===== src/rtl/mci_dmi_pkg.sv =====
// Shared MCI uncore DMI definitions: register addresses and MCU SRAM sequencer state encoding.
package mci_dmi_pkg;

  localparam logic [6:0] MCI_DMI_MCU_SRAM_ADDR = 7'h58;
  localparam logic [6:0] MCI_DMI_MCU_SRAM_DATA = 7'h59;

  typedef enum logic [1:0] {
    StIdle   = 2'd0,
    StRdReq  = 2'd1,
    StRdWait = 2'd2,
    StWrReq  = 2'd3
  } mci_dmi_sram_seq_state_e;

endpackage


===== src/rtl/mci_dmi_mcu_sram_seq.sv =====
// Debug access to MCU SRAM through the indirect ADDR/DATA uncore DMI registers, with an
// auto-incrementing pointer and a one-word read prefetch buffer.
module mci_dmi_mcu_sram_seq
  import mci_dmi_pkg::*;
#(
  parameter int unsigned SRAM_ADDR_W = 16,
  parameter int unsigned DATA_W      = 32
) (
  input  logic                   i_clk,
  input  logic                   i_rst_b,
  input  logic                   i_dmi_access_en,
  input  logic                   i_dmi_reg_en,
  input  logic                   i_dmi_reg_wr_en,
  input  logic [6:0]             i_dmi_reg_addr,
  input  logic [DATA_W-1:0]      i_dmi_reg_wdata,
  output logic [DATA_W-1:0]      o_dmi_reg_rdata,
  output logic                   o_dmi_reg_hit,
  output logic                   o_sram_req,
  output logic                   o_sram_we,
  output logic [SRAM_ADDR_W-1:0] o_sram_addr,
  output logic [DATA_W-1:0]      o_sram_wdata,
  input  logic                   i_sram_gnt,
  input  logic                   i_sram_rvalid,
  input  logic [DATA_W-1:0]      i_sram_rdata,
  output logic                   o_busy,
  output logic                   o_err
);

  mci_dmi_sram_seq_state_e r_state, w_state_d;
  logic [SRAM_ADDR_W-1:0]  r_ptr, w_ptr_d;
  logic [DATA_W-1:0]       r_pf_data, w_pf_data_d;
  logic                    r_pf_valid, w_pf_valid_d;
  logic [DATA_W-1:0]       r_wbuf, w_wbuf_d;
  logic                    r_err, w_err_d;
  // Set when debug access is revoked mid-transaction; the in-flight result must not be kept.
  logic                    r_abort, w_abort_d;

  logic w_sel_addr, w_sel_data, w_acc, w_idle;
  logic w_addr_wr, w_data_wr, w_data_rd, w_illegal;

  assign w_sel_addr = (i_dmi_reg_addr == MCI_DMI_MCU_SRAM_ADDR);
  assign w_sel_data = (i_dmi_reg_addr == MCI_DMI_MCU_SRAM_DATA);
  assign w_acc      = i_dmi_reg_en && i_dmi_access_en;
  assign w_idle     = (r_state == StIdle);
  assign w_addr_wr  = w_acc && i_dmi_reg_wr_en && w_sel_addr;
  assign w_data_wr  = w_acc && i_dmi_reg_wr_en && w_sel_data;
  assign w_data_rd  = w_acc && !i_dmi_reg_wr_en && w_sel_data;
  assign w_illegal  = ((w_addr_wr || w_data_wr || w_data_rd) && !w_idle) ||
                      (w_data_rd && !r_pf_valid);

  assign o_dmi_reg_hit = i_dmi_reg_en && (w_sel_addr || w_sel_data);

  always_comb begin
    o_dmi_reg_rdata = '0;
    if (i_dmi_access_en) begin
      if (w_sel_addr) begin
        o_dmi_reg_rdata = DATA_W'(r_ptr);
      end else if (w_sel_data && w_idle && r_pf_valid) begin
        o_dmi_reg_rdata = r_pf_data;
      end
    end
  end

  always_comb begin
    w_state_d    = r_state;
    w_ptr_d      = r_ptr;
    w_pf_data_d  = r_pf_data;
    w_pf_valid_d = r_pf_valid;
    w_wbuf_d     = r_wbuf;
    w_err_d      = r_err;
    w_abort_d    = r_abort;

    if (!i_dmi_access_en) begin
      w_pf_valid_d = 1'b0;
      if (!w_idle) w_abort_d = 1'b1;
    end
    if (w_illegal) w_err_d = 1'b1;

    unique case (r_state)
      StIdle: begin
        w_abort_d = 1'b0;
        if (!w_illegal) begin
          if (w_addr_wr) begin
            w_ptr_d      = i_dmi_reg_wdata[SRAM_ADDR_W-1:0];
            w_pf_valid_d = 1'b0;
            w_err_d      = 1'b0;
            w_state_d    = StRdReq;
          end else if (w_data_rd) begin
            w_ptr_d      = r_ptr + SRAM_ADDR_W'(1);
            w_pf_valid_d = 1'b0;
            w_state_d    = StRdReq;
          end else if (w_data_wr) begin
            w_wbuf_d     = i_dmi_reg_wdata;
            w_pf_valid_d = 1'b0;
            w_state_d    = StWrReq;
          end
        end
      end
      StRdReq: begin
        if (i_sram_gnt) w_state_d = StRdWait;
      end
      StRdWait: begin
        if (i_sram_rvalid) begin
          if (i_dmi_access_en && !r_abort) begin
            w_pf_data_d  = i_sram_rdata;
            w_pf_valid_d = 1'b1;
          end
          w_state_d = StIdle;
        end
      end
      StWrReq: begin
        if (i_sram_gnt) begin
          w_ptr_d   = r_ptr + SRAM_ADDR_W'(1);
          w_state_d = (i_dmi_access_en && !r_abort) ? StRdReq : StIdle;
        end
      end
      default: w_state_d = StIdle;
    endcase
  end

  always_ff @(posedge i_clk or negedge i_rst_b) begin
    if (!i_rst_b) begin
      r_state    <= StIdle;
      r_ptr      <= '0;
      r_pf_data  <= '0;
      r_pf_valid <= 1'b0;
      r_wbuf     <= '0;
      r_err      <= 1'b0;
      r_abort    <= 1'b0;
    end else begin
      r_state    <= w_state_d;
      r_ptr      <= w_ptr_d;
      r_pf_data  <= w_pf_data_d;
      r_pf_valid <= w_pf_valid_d;
      r_wbuf     <= w_wbuf_d;
      r_err      <= w_err_d;
      r_abort    <= w_abort_d;
    end
  end

  // All SRAM-side outputs decode registers only, so they hold steady across a stalled request.
  assign o_sram_req   = (r_state == StRdReq) || (r_state == StWrReq);
  assign o_sram_we    = (r_state == StWrReq);
  assign o_sram_addr  = r_ptr;
  assign o_sram_wdata = r_wbuf;
  assign o_busy       = !w_idle;
  assign o_err        = r_err;

endmodule


===== config.mk =====
export PLATFORM = asap7
export DESIGN_NAME = mci_dmi_mcu_sram_seq
export DESIGN_NICKNAME = d
export VERILOG_FILES = /design/src/rtl/mci_dmi_pkg.sv /design/src/rtl/mci_dmi_mcu_sram_seq.sv
export SDC_FILE = /design/constraint.sdc
export NUM_CORES = 1
export LEC_CHECK = 0
export BUFFER_PORTS_ARGS = -buffer_cell BUFx4_ASAP7_75t_R
export CORE_MARGIN = 3
export CORE_UTILIZATION = 53
export CORNER = BC
export DETAILED_ROUTE_END_ITERATION = 6
export GPL_ROUTABILITY_DRIVEN = 0
export PLACE_DENSITY = 0.8
export SLEW_MARGIN = 20
export SYNTH_ARGS = -nofsm -noshare
export SYNTH_HDL_FRONTEND = slang
export SYNTH_SLANG_ARGS = --single-unit

===== constraint.sdc =====
# times in ps, capacitances in fF
create_clock -name i_clk -period 250 [get_ports i_clk]
set_input_delay 25 -clock i_clk [delete_from_list [all_inputs] [get_ports i_clk]]
set_output_delay 25 -clock i_clk [all_outputs]
set_load 0.5 [all_outputs]

===== asap7_excerpts/config.mk =====
# From asap7/config.mk (excerpt)
# A value set with ?= is a default, which the design's own settings replace.
export DONT_USE_CELLS          = *x1p*_ASAP7* *xp*_ASAP7*
export DONT_USE_CELLS          += SDF* ICG*
export IO_PLACER_H             ?= M4
export IO_PLACER_V             ?= M5
export PLACE_DENSITY ?= 0.60
export MIN_ROUTING_LAYER       ?= M2
export MIN_CLK_ROUTING_LAYER   ?= M4
export MAX_ROUTING_LAYER       ?= M7

===== asap7_excerpts/tech.lef =====
# From asap7/lef/asap7_tech_1x_201209.lef (excerpt)
LAYER M1
  TYPE ROUTING ;
  DIRECTION VERTICAL ;
  PITCH 0.036 ;
  WIDTH 0.018 ;
END M1
LAYER M2
  TYPE ROUTING ;
  DIRECTION HORIZONTAL ;
  WIDTH 0.018 ;
  PITCH 0.045 0.036 ;
END M2
LAYER M3
  TYPE ROUTING ;
  DIRECTION VERTICAL ;
  PITCH 0.036 ;
  WIDTH 0.018 ;
END M3
LAYER M4
  TYPE ROUTING ;
  DIRECTION HORIZONTAL ;
  PITCH 0.048 ;
  WIDTH 0.024 ;
END M4
LAYER M5
  TYPE ROUTING ;
  DIRECTION VERTICAL ;
  PITCH 0.048 ;
  WIDTH 0.024 ;
END M5
LAYER M6
  TYPE ROUTING ;
  DIRECTION HORIZONTAL ;
  PITCH 0.064 ;
  WIDTH 0.032 ;
END M6
LAYER M7
  TYPE ROUTING ;
  DIRECTION VERTICAL ;
  PITCH 0.064 ;
  WIDTH 0.032 ;
  TYPE ROUTING ;
  DIRECTION VERTICAL ;
END M7
# From asap7/lef/asap7sc7p5t_28_R_1x_220121a.lef (excerpt)
SITE asap7sc7p5t
  CLASS CORE ;
  SIZE 0.054 BY 0.270 ;
END asap7sc7p5t

===== asap7_excerpts/setRC.tcl =====
# From asap7/setRC.tcl (excerpt)
# kohm/um and fF/um, for estimates until the routed wires are extracted.
set_layer_rc -layer M2 -resistance 4.62311E-02 -capacitance 1.84542E-01
set_layer_rc -layer M3 -resistance 3.63251E-02 -capacitance 1.53955E-01
set_layer_rc -layer M4 -resistance 2.03083E-02 -capacitance 1.89434E-01
set_layer_rc -layer M5 -resistance 1.93005E-02 -capacitance 1.71593E-01
set_layer_rc -layer M6 -resistance 1.18619E-02 -capacitance 1.76146E-01
set_layer_rc -layer M7 -resistance 1.25311E-02 -capacitance 1.47030E-01
set_wire_rc -signal -resistance 3.23151E-02 -capacitance 1.73323E-01
set_wire_rc -clock -resistance 5.13971E-02 -capacitance 1.44549E-01

===== asap7_excerpts/cells.lib =====
/* Excerpt of the cell library that the flow read, with its values unchanged. Cells: for some kinds
   of gate, the type with the most instances after synthesis of run 1. It also covers part of the
   worst setup path after layout of run 1. Delay tables are given for some arcs of that path. All
   files have the units and conditions of the first. Other cells, attributes and tables are omitted.
   */
/* asap7/lib/NLDM/asap7sc7p5t_AO_RVT_FF_nldm_211120.lib.gz */
library (asap7sc7p5t_AO_RVT_FF_nldm_211120) {
  delay_model : table_lookup;
  capacitive_load_unit (1,ff);
  leakage_power_unit : "1pW";
  time_unit : "1ps";
  voltage_unit : "1V";
  nom_temperature : 0;
  nom_voltage : 0.77;
  operating_conditions (PVT_0P77V_0C) {
    process : 1;
    temperature : 0;
    voltage : 0.77;
  }
  cell (AO21x1_ASAP7_75t_R) {
    area : 0.08748;
    leakage_power () {
      value : 82.0151;
    }
    pin (Y) {
      direction : output;
      function : "(A1 * A2) + (B)";
    }
    pin (A1) {
      direction : input;
      capacitance : 0.620008;
    }
    pin (A2) {
      direction : input;
      capacitance : 0.634173;
    }
    pin (B) {
      direction : input;
      capacitance : 0.634463;
    }
  }
}
/* asap7/lib/NLDM/asap7sc7p5t_INVBUF_RVT_FF_nldm_220122.lib.gz */
library (asap7sc7p5t_INVBUF_RVT_FF_nldm_211120) {
  lu_table_template (delay_template_7x7_x1) {
    variable_1 : input_net_transition;
    variable_2 : total_output_net_capacitance;
  }
  cell (BUFx6f_ASAP7_75t_R) {
    area : 0.1458;
    pin (Y) {
      direction : output;
      function : "A";
      timing () {
        related_pin : "A";
        timing_sense : positive_unate;
        timing_type : combinational;
        cell_fall (delay_template_7x7_x1) {
          index_1 ("5, 10, 20, 40, 80, 160, 320");
          index_2 ("2.88, 5.76, 11.52, 23.04, 46.08, 92.16, 184.32");
          values ( \
            "11.6621, 13.293, 16.0337, 20.8956, 30.1405, 48.369, 84.7359", \
            "13.3651, 14.9841, 17.745, 22.5971, 31.841, 50.0699, 86.4332", \
            "16.4406, 18.0847, 20.795, 25.6444, 34.9128, 53.1437, 89.5148", \
            "20.8547, 22.59, 25.426, 30.38, 39.6808, 57.9089, 94.2168", \
            "27.0463, 28.9333, 31.9833, 37.1106, 46.4456, 64.7215, 101.006", \
            "35.7222, 37.8226, 41.1084, 46.4533, 55.8543, 74.0139, 110.301", \
            "48.2373, 50.5824, 54.2681, 60.1279, 69.7688, 87.9994, 124.265" \
          );
        }
      }
    }
    pin (A) {
      direction : input;
      capacitance : 1.33316;
    }
  }
  cell (INVx5_ASAP7_75t_R) {
    area : 0.10206;
    pin (Y) {
      direction : output;
      function : "!A";
      timing () {
        related_pin : "A";
        timing_sense : negative_unate;
        timing_type : combinational;
        cell_fall (delay_template_7x7_x1) {
          index_1 ("5, 10, 20, 40, 80, 160, 320");
          index_2 ("2.88, 5.76, 11.52, 23.04, 46.08, 92.16, 184.32");
          values ( \
            "4.2963, 5.71274, 8.4638, 13.9009, 24.7266, 46.3062, 89.5788", \
            "5.29277, 7.09776, 9.98421, 15.3838, 26.2442, 47.8153, 91.0923", \
            "6.59726, 9.01964, 12.7441, 18.609, 29.4191, 51.0346, 94.1429", \
            "8.20061, 11.4463, 16.4159, 24.1455, 35.9509, 57.5018, 100.536", \
            "10.0308, 14.3484, 21.0467, 31.2758, 46.7958, 70.3923, 113.808", \
            "11.8806, 17.6703, 26.6137, 40.3296, 61.1463, 92.1672, 139.782", \
            "12.97, 20.6171, 32.727, 51.0755, 79, 120.344, 182.372" \
          );
        }
      }
    }
    pin (A) {
      direction : input;
      capacitance : 3.22842;
    }
  }
}
/* asap7/lib/NLDM/asap7sc7p5t_SIMPLE_RVT_FF_nldm_211120.lib.gz */
library (asap7sc7p5t_SIMPLE_RVT_FF_nldm_250407) {
  lu_table_template (delay_template_7x7) {
    variable_1 : input_net_transition;
    variable_2 : total_output_net_capacitance;
  }
  cell (NOR2x1_ASAP7_75t_R) {
    area : 0.08748;
    cell_leakage_power : 45.8729;
    leakage_power () {
      value : 45.8729;
    }
    pin (Y) {
      direction : output;
      function : "(!A * !B)";
    }
    pin (A) {
      direction : input;
      capacitance : 1.08944;
    }
    pin (B) {
      direction : input;
      capacitance : 1.10419;
    }
  }
  cell (OR4x1_ASAP7_75t_R) {
    area : 0.10206;
    pin (Y) {
      direction : output;
      function : "(A) + (B) + (C) + (D)";
      timing () {
        related_pin : "A";
        timing_sense : positive_unate;
        timing_type : combinational;
        cell_fall (delay_template_7x7) {
          index_1 ("5, 10, 20, 40, 80, 160, 320");
          index_2 ("0.72, 1.44, 2.88, 5.76, 11.52, 23.04, 46.08");
          values ( \
            "21.6998, 24.5747, 29.284, 37.2037, 51.3206, 78.2612, 131.569", \
            "22.7491, 25.6279, 30.3266, 38.2458, 52.3677, 79.3021, 132.608", \
            "25.4538, 28.3186, 33.0125, 40.9382, 55.0602, 81.9959, 135.314", \
            "30.3312, 33.297, 38.0753, 46.0905, 60.2347, 87.1943, 140.498", \
            "37.6556, 40.5978, 45.3613, 53.4889, 67.9403, 95.1434, 148.431", \
            "48.9856, 52.0806, 56.9736, 65.1252, 79.5009, 106.748, 160.398", \
            "67.2928, 70.6477, 75.931, 84.2752, 98.6505, 125.812, 179.486" \
          );
        }
      }
    }
    pin (A) {
      direction : input;
      capacitance : 0.65693;
    }
    pin (B) {
      direction : input;
      capacitance : 0.613645;
    }
    pin (C) {
      direction : input;
      capacitance : 0.612334;
    }
    pin (D) {
      direction : input;
      capacitance : 0.630443;
    }
  }
}
/* asap7/lib/NLDM/asap7sc7p5t_SEQ_RVT_FF_nldm_220123.lib */
library (asap7sc7p5t_SEQ_RVT_FF_nldm_220123) {
  cell (DFFASRHQNx1_ASAP7_75t_R) {
    area : 0.37908;
    leakage_power () {
      value : 190.671;
    }
    pin (QN) {
      direction : output;
      function : "IQN";
    }
    pin (CLK) {
      direction : input;
      capacitance : 0.503152;
    }
    pin (D) {
      direction : input;
      capacitance : 0.623429;
    }
    pin (RESETN) {
      direction : input;
      capacitance : 0.802909;
    }
    pin (SETN) {
      direction : input;
      capacitance : 1.16446;
    }
    ff (IQN,IQNN) {
      clear : "!SETN";
      clocked_on : "CLK";
      next_state : "!D";
      preset : "!RESETN";
    }
  }
}

# --- Cells and area after synthesis of run 1, for the excerpt's cell types ---
synth_cell_usage:
  columns: ["cell_type", "n", "total_area_um2"]
  rows:
  - ["DFFASRHQNx1", 85, 32.222]
  - ["NOR2x1", 85, 7.436]
  - ["AO21x1", 71, 6.211]
  - ["OR4x1", 5, 0.510]
  - ["BUFx6f", 1, 0.146]
  - ["other types (30)", 243, 21.870]
  - ["all cells", 490, 68.395]

# --- Worst setup path after layout of run 1, arc by arc ---
# Extracted parasitics: loads include the wires, and delays are computed at the effective capacitance, not at the whole load.
layout_launch:
  kind: "reg2out"
  launch_clock_arrival_ps: 47.9
layout_arcs:
  columns: ["cell_type", "arc", "edge_in_out", "input_wire_delay_ps", "in_slew_ps", "output_load_fF", "arc_delay_ps"]
  rows:
  - ["DFFASRHQNx1", "CLK to QN", "rise to rise", 0.0, 19.0, 1.94, 46.4]
  - ["AND2x4", "B to Y", "rise to rise", 0.1, 21.8, 4.35, 19.4]
  - ["INVx5", "A to Y", "rise to fall", 0.5, 11.3, 3.41, 5.7]
  - ["OR4x1", "A to Y", "fall to fall", 0.2, 6.8, 3.75, 31.8]
  - ["BUFx6f", "A to Y", "fall to fall", 0.4, 26.4, 12.52, 20.4]
  - ["OAI22x1", "A1 to Y", "fall to rise", 4.8, 21.9, 0.59, 9.9]
  - ["AND2x2", "B to Y", "rise to rise", 0.0, 21.6, 1.54, 19.1]
  - ["BUFx6f", "A to Y", "rise to rise", 0.2, 9.5, 1.05, 11.5]
layout_capture:
  arrival_ps: 218.7
  required_ps: 225.0
  path_slack_ps: 6.3

==> results of run 1 <==
==> layout make-up <==
type	count	share of cell area
timing repair buffer	252	0.2471
sequential	85	0.3283
tap	82	0.02436
tie	85	0.03788
inverter	66	0.03001
multi-input combinational	304	0.3142
clock buffer	14	0.01634
clock inverter	2	0.001783
==> registers in the layout (all words and copies together), names as in the netlist <==
register,cells
o_err,1
r_pf_valid,1
r_state,2
o_sram_wdata,32
r_pf_data,32
r_abort,1
o_sram_addr,16
==> synth_stat cells, types with 2 or more instances <==
cell type / n / share of area
OAI22x1: 19 / 0.041
AOI22x1: 6 / 0.013
OR3x2: 2 / 0.0030
AOI21x1: 5 / 0.0085
BUFx3: 3 / 0.0038
OR2x2: 5 / 0.0064
DFFASRHQNx1: 85 / 0.47
OA22x2: 3 / 0.0064
AND4x1: 2 / 0.0030
AND5x1: 2 / 0.0034
AOI211x1: 2 / 0.0051
AO32x1: 7 / 0.012
AO221x1: 2 / 0.0043
BUFx2: 29 / 0.031
AO22x1: 12 / 0.023
AND3x1: 4 / 0.0051
OAI21x1: 7 / 0.012
OR3x1: 9 / 0.012
NOR2x1: 85 / 0.11
OA21x2: 7 / 0.010
OR4x1: 5 / 0.0075
OR5x1: 8 / 0.014
AO21x1: 71 / 0.091
NAND2x1: 9 / 0.012
INVx1: 65 / 0.042
AND2x2: 27 / 0.035
==> stage by stage <==
| stage | area (sq um) | hold WS [ps] | setup WS, ps |
|---|---|---|---|
| after floorplan | 72.07 | 8.097 | 26.63 |
| after global placement | 90.47 | 45.43 | 25.62 |
| final | 98.14 | 2.650 | 6.318 |
| after global routing | 98.14 | 0.3540 | -1.608 |
| after detailed placement | 90.47 | 45.66 | 23.96 |
| after CTS | 97.35 | 0.4217 | 1.807 |
==> worst reg2reg max path: stages, from the launching register on <==
cell	delay, ps
DFFASRHQNx1	56
OR5x1	41
BUFx3	21
OR5x1	42
OR2x2	22
AO22x1	18
AO22x1	19
==> worst min-delay path by stage <==
stage | slack [ps] | to | depth (start not counted) | startpoint
floorplan | 8 | o_err | 0 | i_rst_b
global placement | 45 | r_pf_data[16] | 2 | i_sram_rdata[16]
detailed placement | 46 | r_pf_data[26] | 2 | i_sram_rdata[26]
CTS | 0.4 | r_pf_data[6] | 4 | i_sram_rdata[6]
global route | 0.4 | o_err | 3 | i_dmi_reg_wr_en
finish | 3 | o_err | 3 | i_dmi_reg_wr_en
==> cell families after synthesis <==
kind of cell | after synthesis | share of synthesized area
other | 1 | 0.0006395
AOI/OAI and AO/OA | 146 | 0.2390
and+or+nand+nor | 158 | 0.2083
buffers and inverters | 100 | 0.08101
DFF | 85 | 0.4711
==> placed cells by master, fill, tap and decap left out, types with 2 or more instances in the layout <==
master / instances
BUFx4: 155
NOR2x1: 85
DFFASRHQNx1: 85
TIEHIx1: 85
AO21x1: 71
BUFx2: 68
INVx1: 65
AND2x2: 26
BUFx3: 20
OAI22x1: 19
BUFx6f: 14
AO22x1: 12
NAND2x1: 9
OR3x1: 9
OR5x1: 8
AO32x1: 7
OAI21x1: 7
OA21x2: 7
BUFx4f: 7
AOI22x1: 6
OR2x2: 5
OR4x1: 5
AOI21x1: 5
AND3x1: 4
OA22x2: 3
OR3x2: 2
AOI211x1: 2
AO221x1: 2
BUFx12: 2
INVx4: 2
==> power by group <==
group	total (mW)	internal (mW)	switching [mW]	leakage, nW
combinational	0.225	0.135	0.0898	49.3
clock	0.337	0.160	0.178	1.40
sequential	0.541	0.495	0.0463	10.4
total	1.10	0.789	0.314	61.1
==> timing repair <==
item,in CTS,in global routing
hold buffers,63,2
setup buffers,3,1
pin swaps,8,6
hold endpoints to repair,66,9
gates resized for setup,7,28
setup endpoints to repair,32,30
cloned,1,0
==> routing by layer <==
| layer | wire (um) | up-vias |
|---|---|---|
| M7 | 0 | - |
| M6 | 0 | 0 |
| M5 | 178 | 2 |
| M4 | 306 | 116 |
| M3 | 989 | 469 |
| M2 | 572 | 3096 |
| M1 | - | 2185 |
==> flow_summary.ini, run 1 <==
[die]
row_count = 41
fp.coreArea_sq_um = 124.9
initial_core_util = 0.5474
die_width_um = 17.36
fp.dieH_um = 17.36
dieArea_sq_um = 301.3
num_io_pins = 163

[timing]
min_period_ps = 243.7
fmax_mhz = 4104
finalMaxSlewViolations = 0
fin_worst_skew_ps = 3.336
worst-slew-pin-transition_ps = 210.8
finalSetupViolCount = 0
grt_setup_unrepaired = true
report.final.hold_viol_count = 0
max_slew_margin = 0.3414
post-route-period-util = 0.9747
tns_ps = 0

[cells_and_area]
layout.area.seq_sq_um = 32.22
final_cells = 890
syn2layout_area_growth_pct = 43.49
insertedDiodeCount = 0
drive_gt1_frac = 0.3960
nNetsFinal = 881
multiInputGateArea_sq_um = 30.84
fillerInstances = 645
final_core_util = 0.7855

[place]
port-buffer-count = 162
dpl.hpwl_um = 1575
dp_cells = 804

[critical_path]
path_max_fanout = 8
cpMostUsedCell = BUFx6f
r2r_setup_slack_ps = 27
crit_cells = 7
worstRegToRegCells = 6
crit_buf_inv = 3
crit_end = o_dmi_reg_rdata[8]
cpMaxStageDelayCell = DFFASRHQNx1
crit_type = reg -> out
r2r-start = o_sram_addr[3]
r2r_end = o_sram_addr[15]
crit_family = simple AND/OR/NAND/NOR gates
crit_path_start = r_state[1]
crit_chain = AND2x4, INVx5, OR4x1, BUFx6f, OAI22x1, AND2x2, BUFx6f
cp_data_required_time_ps = 225
worst_ep_arrival_time_ps = 219
cp-start-kind = flop
worstSetupEndpointType = output port
max_stage_delay_ps = 46

[clock_network]
cts_tree = done
clk_pin_slew_worst_paths_ps = 19
htreeDepth = 3
clk_latency_ps = 49
cts.sink_count = 85
numCtsBuffers = 9
clockBufferDepth = 2
root_buffer = BUFx4

[yosys]
ys_seq_area_frac = 0.4711
synth.lib_cells_used.distinct = 35
yosys_warnings = 1
synth-main-ff-cell = DFFASRHQNx1
avgSynthCellArea_sq_um = 0.1396
synth_area_sq_um = 68.40
synthArstFlopShare = 1.000
synthCells = 490
synth_seq_cells = 85

[grt]
grt_first_pass_wirelength_um = 3072
m2_usage = 0.1453
m3_usage = 0.1602
track_usage = 0.08030
grt_pass1_vias = 5628
top_usage_layer = M3
grt_max_degree = 86
use_m4 = 0.04416
overflow = 0

[power_and_ir_drop]
leakagePower_nw = 61.11
peakVddDrop_v = 0.007102
power.density_nw_per_um2 = 11240
power_mw = 1.103

[status]
status = completed

[detailed_routing]
drtAntennaViolNets = 0
viasPerCell = 6.593
wl_um = 2046
wl_per_cell_um = 2.299
drc = 0
drtPass1Iterations = 4
num_vias = 5868
drt_iter0_markers = 189

[hold_path]
hold_path.class = in -> reg

[job]
drv_cap = 0
(Power assumes the default switching activity.)
==> run 2, diff against run 1 <==
--- a/config.mk
+++ b/config.mk
@@ -7,11 +7,13 @@
 export LEC_CHECK = 0
 export BUFFER_PORTS_ARGS = -buffer_cell BUFx4_ASAP7_75t_R
 export CORE_MARGIN = 3
-export CORE_UTILIZATION = 53
+export CORE_UTILIZATION = 54
 export CORNER = BC
+export CTS_BUF_LIST = BUFx8_ASAP7_75t_R
 export DETAILED_ROUTE_END_ITERATION = 6
 export GPL_ROUTABILITY_DRIVEN = 0
-export PLACE_DENSITY = 0.8
+export PLACE_DENSITY = 0.85
+export SETUP_SLACK_MARGIN = 30.0
 export SLEW_MARGIN = 20
 export SYNTH_ARGS = -nofsm -noshare
 export SYNTH_HDL_FRONTEND = slang
==> flow_summary.ini, run 2 (same netlist as run 1, synthesis figures left out) <==
[status]
status = completed

[cells_and_area]
insertedDiodeCount = 0
drive_gt1_frac = 0.3704
syn2layout_area_growth_pct = 40.95
final_cells = 836
fillerInstances = 589
final_core_util = 0.7986
final_cell_mix = BUFx4, DFFASRHQNx1, TIEHIx1
layout_commonest_cell = BUFx4
nNetsFinal = 829

[clock_network]
cts.sink_count = 85
cts_tree = done
clockBufferDepth = 2
root_buffer = BUFx8
clk_latency_ps = 42
numCtsBuffers = 9
htreeDepth = 3
clk_pin_slew_worst_paths_ps = 13

[detailed_routing]
wl_um = 2027
m3_length_um = 936
num_vias = 5657
route.m4.wl_um = 286
drtAntennaViolNets = 0
wl_per_cell_um = 2.425
viasPerCell = 6.767
drc = 0
drtPass1Iterations = 4
drt_iter0_markers = 154
m2_length_um = 609

[place]
port-buffer-count = 162
dpl.hpwl_um = 1595
dp_cells = 807

[power_and_ir_drop]
internal_power_mw = 0.8075
combPwrFrac = 0.182
switchingPower_mw = 0.3186
power_frac_seq = 0.487
leakagePower_nw = 62.26
pwr-share-clk = 0.330
power_switching_share = 0.2829
peakVddDrop_v = 0.008582
power.density_nw_per_um2 = 11680

[timing]
tns_ps = 0
fin_worst_skew_ps = 3.228
worst-slew-pin-transition_ps = 204.1
report.final.hold_viol_count = 0
grt_setup_unrepaired = true
fmax_mhz = 4251
finalMaxSlewViolations = 0
hold-worst-slack_ps = 0.1020
post-route-period-util = 0.9409
max_slew_margin = 0.3622
min_period_ps = 235.2
finalSetupViolCount = 0

[critical_path]
path_max_fanout = 8
worstSetupEndpointType = output port
worst_ep_arrival_time_ps = 210
crit_type = reg -> out
cp_data_required_time_ps = 225
r2r_setup_slack_ps = 41
cp-start-kind = flop

[job]
drv_cap = 0

[die]
initial_core_util = 0.5665
fp.dieH_um = 17.25
fp.coreArea_sq_um = 120.7
row_count = 40
die_width_um = 17.25
dieArea_sq_um = 297.7
num_io_pins = 163

[grt]
grt_pass1_vias = 5305
grt_first_pass_wirelength_um = 3044
grt_max_degree = 86
overflow = 0
track_usage = 0.08044

[hold_path]
hold_path.class = in -> async
-- run 2: worst paths after layout --
path	start	end	depth (start not counted)
min in group i_clk	i_dmi_reg_wdata[29]	o_sram_wdata[29]	2
setup reg to reg	r_state[1]	o_sram_addr[1]	7
hold / removal	i_rst_b	o_sram_wdata[29]	1
setup / recovery	r_state[1]	o_dmi_reg_rdata[26]	6
max in group asynchronous	i_rst_b	r_state[1]	1
hold reg to reg	o_sram_addr[14]	o_sram_addr[14]	1
-- run 2: repair_timing --
| action | 4_1_cts | 5_1_grt |
|---|---|---|
| resized for setup | 68 | 15 |
| endpoints found under the setup margin | 33 | 38 |
| hold endpoints to repair | 0 | 6 |
| hold buffers | 0 | 6 |
| gates cloned | 2 | 0 |
| pin swaps | 18 | 0 |
| setup buffers | 5 | 0 |
-- run 2: area by class of cell --
cell class                      count  area [sq um]  share of cell area
Clock inverter                      6        0.3645            0.003781
Tap cell                           80         2.333             0.02420
Clock buffer                       10         1.750             0.01815
Tie cell                           85         3.718             0.03857
Multi-Input combinational cell    304         31.65              0.3283
Timing Repair Buffer              200         21.42              0.2222
Inverter                           66         2.945             0.03055
Sequential cell                    85         32.22              0.3342
-- run 2: critical path, cell delays in order (launching register included) --
cell and delay (ps):
DFFASRHQNx1 45, AND2x4 19, INVx5 5, OR5x1 42, BUFx6f 22, NOR2x1 10, BUFx4 19
-- run 2: layer usage --
| metal | vias to the layer above | track usage | part of all wire |
|---|---|---|---|
| M7 | - | 0 | 0 |
| M6 | 0 | 0 | 0 |
| M5 | 0 | 0.04591 | 0.096 |
| M4 | 113 | 0.04825 | 0.14 |
| M3 | 466 | 0.1548 | 0.46 |
| M2 | 2997 | 0.1481 | 0.30 |
| M1 | 2081 | - | - |
-- run 2: power by group through the flow --
stage	Combinational (mW)	Sequential, mW	Clock (mW)
finish	0.205	0.549	0.372
global route	0.216	0.551	0.388
CTS	0.203	0.546	0.372
detailed placement	0.200	0.551	0
global placement	0.197	0.551	0
floorplan	0.112	0.548	0
-- run 2: per-stage QoR --
step           power, mW  setup WS [ps]  instance area, sq um
2_1_floorplan     0.6592          28.17                 72.10
3_3_place_gp      0.7486          26.08                 90.91
6_report           1.126          14.77                 96.40
4_1_cts            1.121          17.37                 95.43
5_1_grt            1.155          10.64                 96.40
3_5_place_dp      0.7513          24.03                 90.91
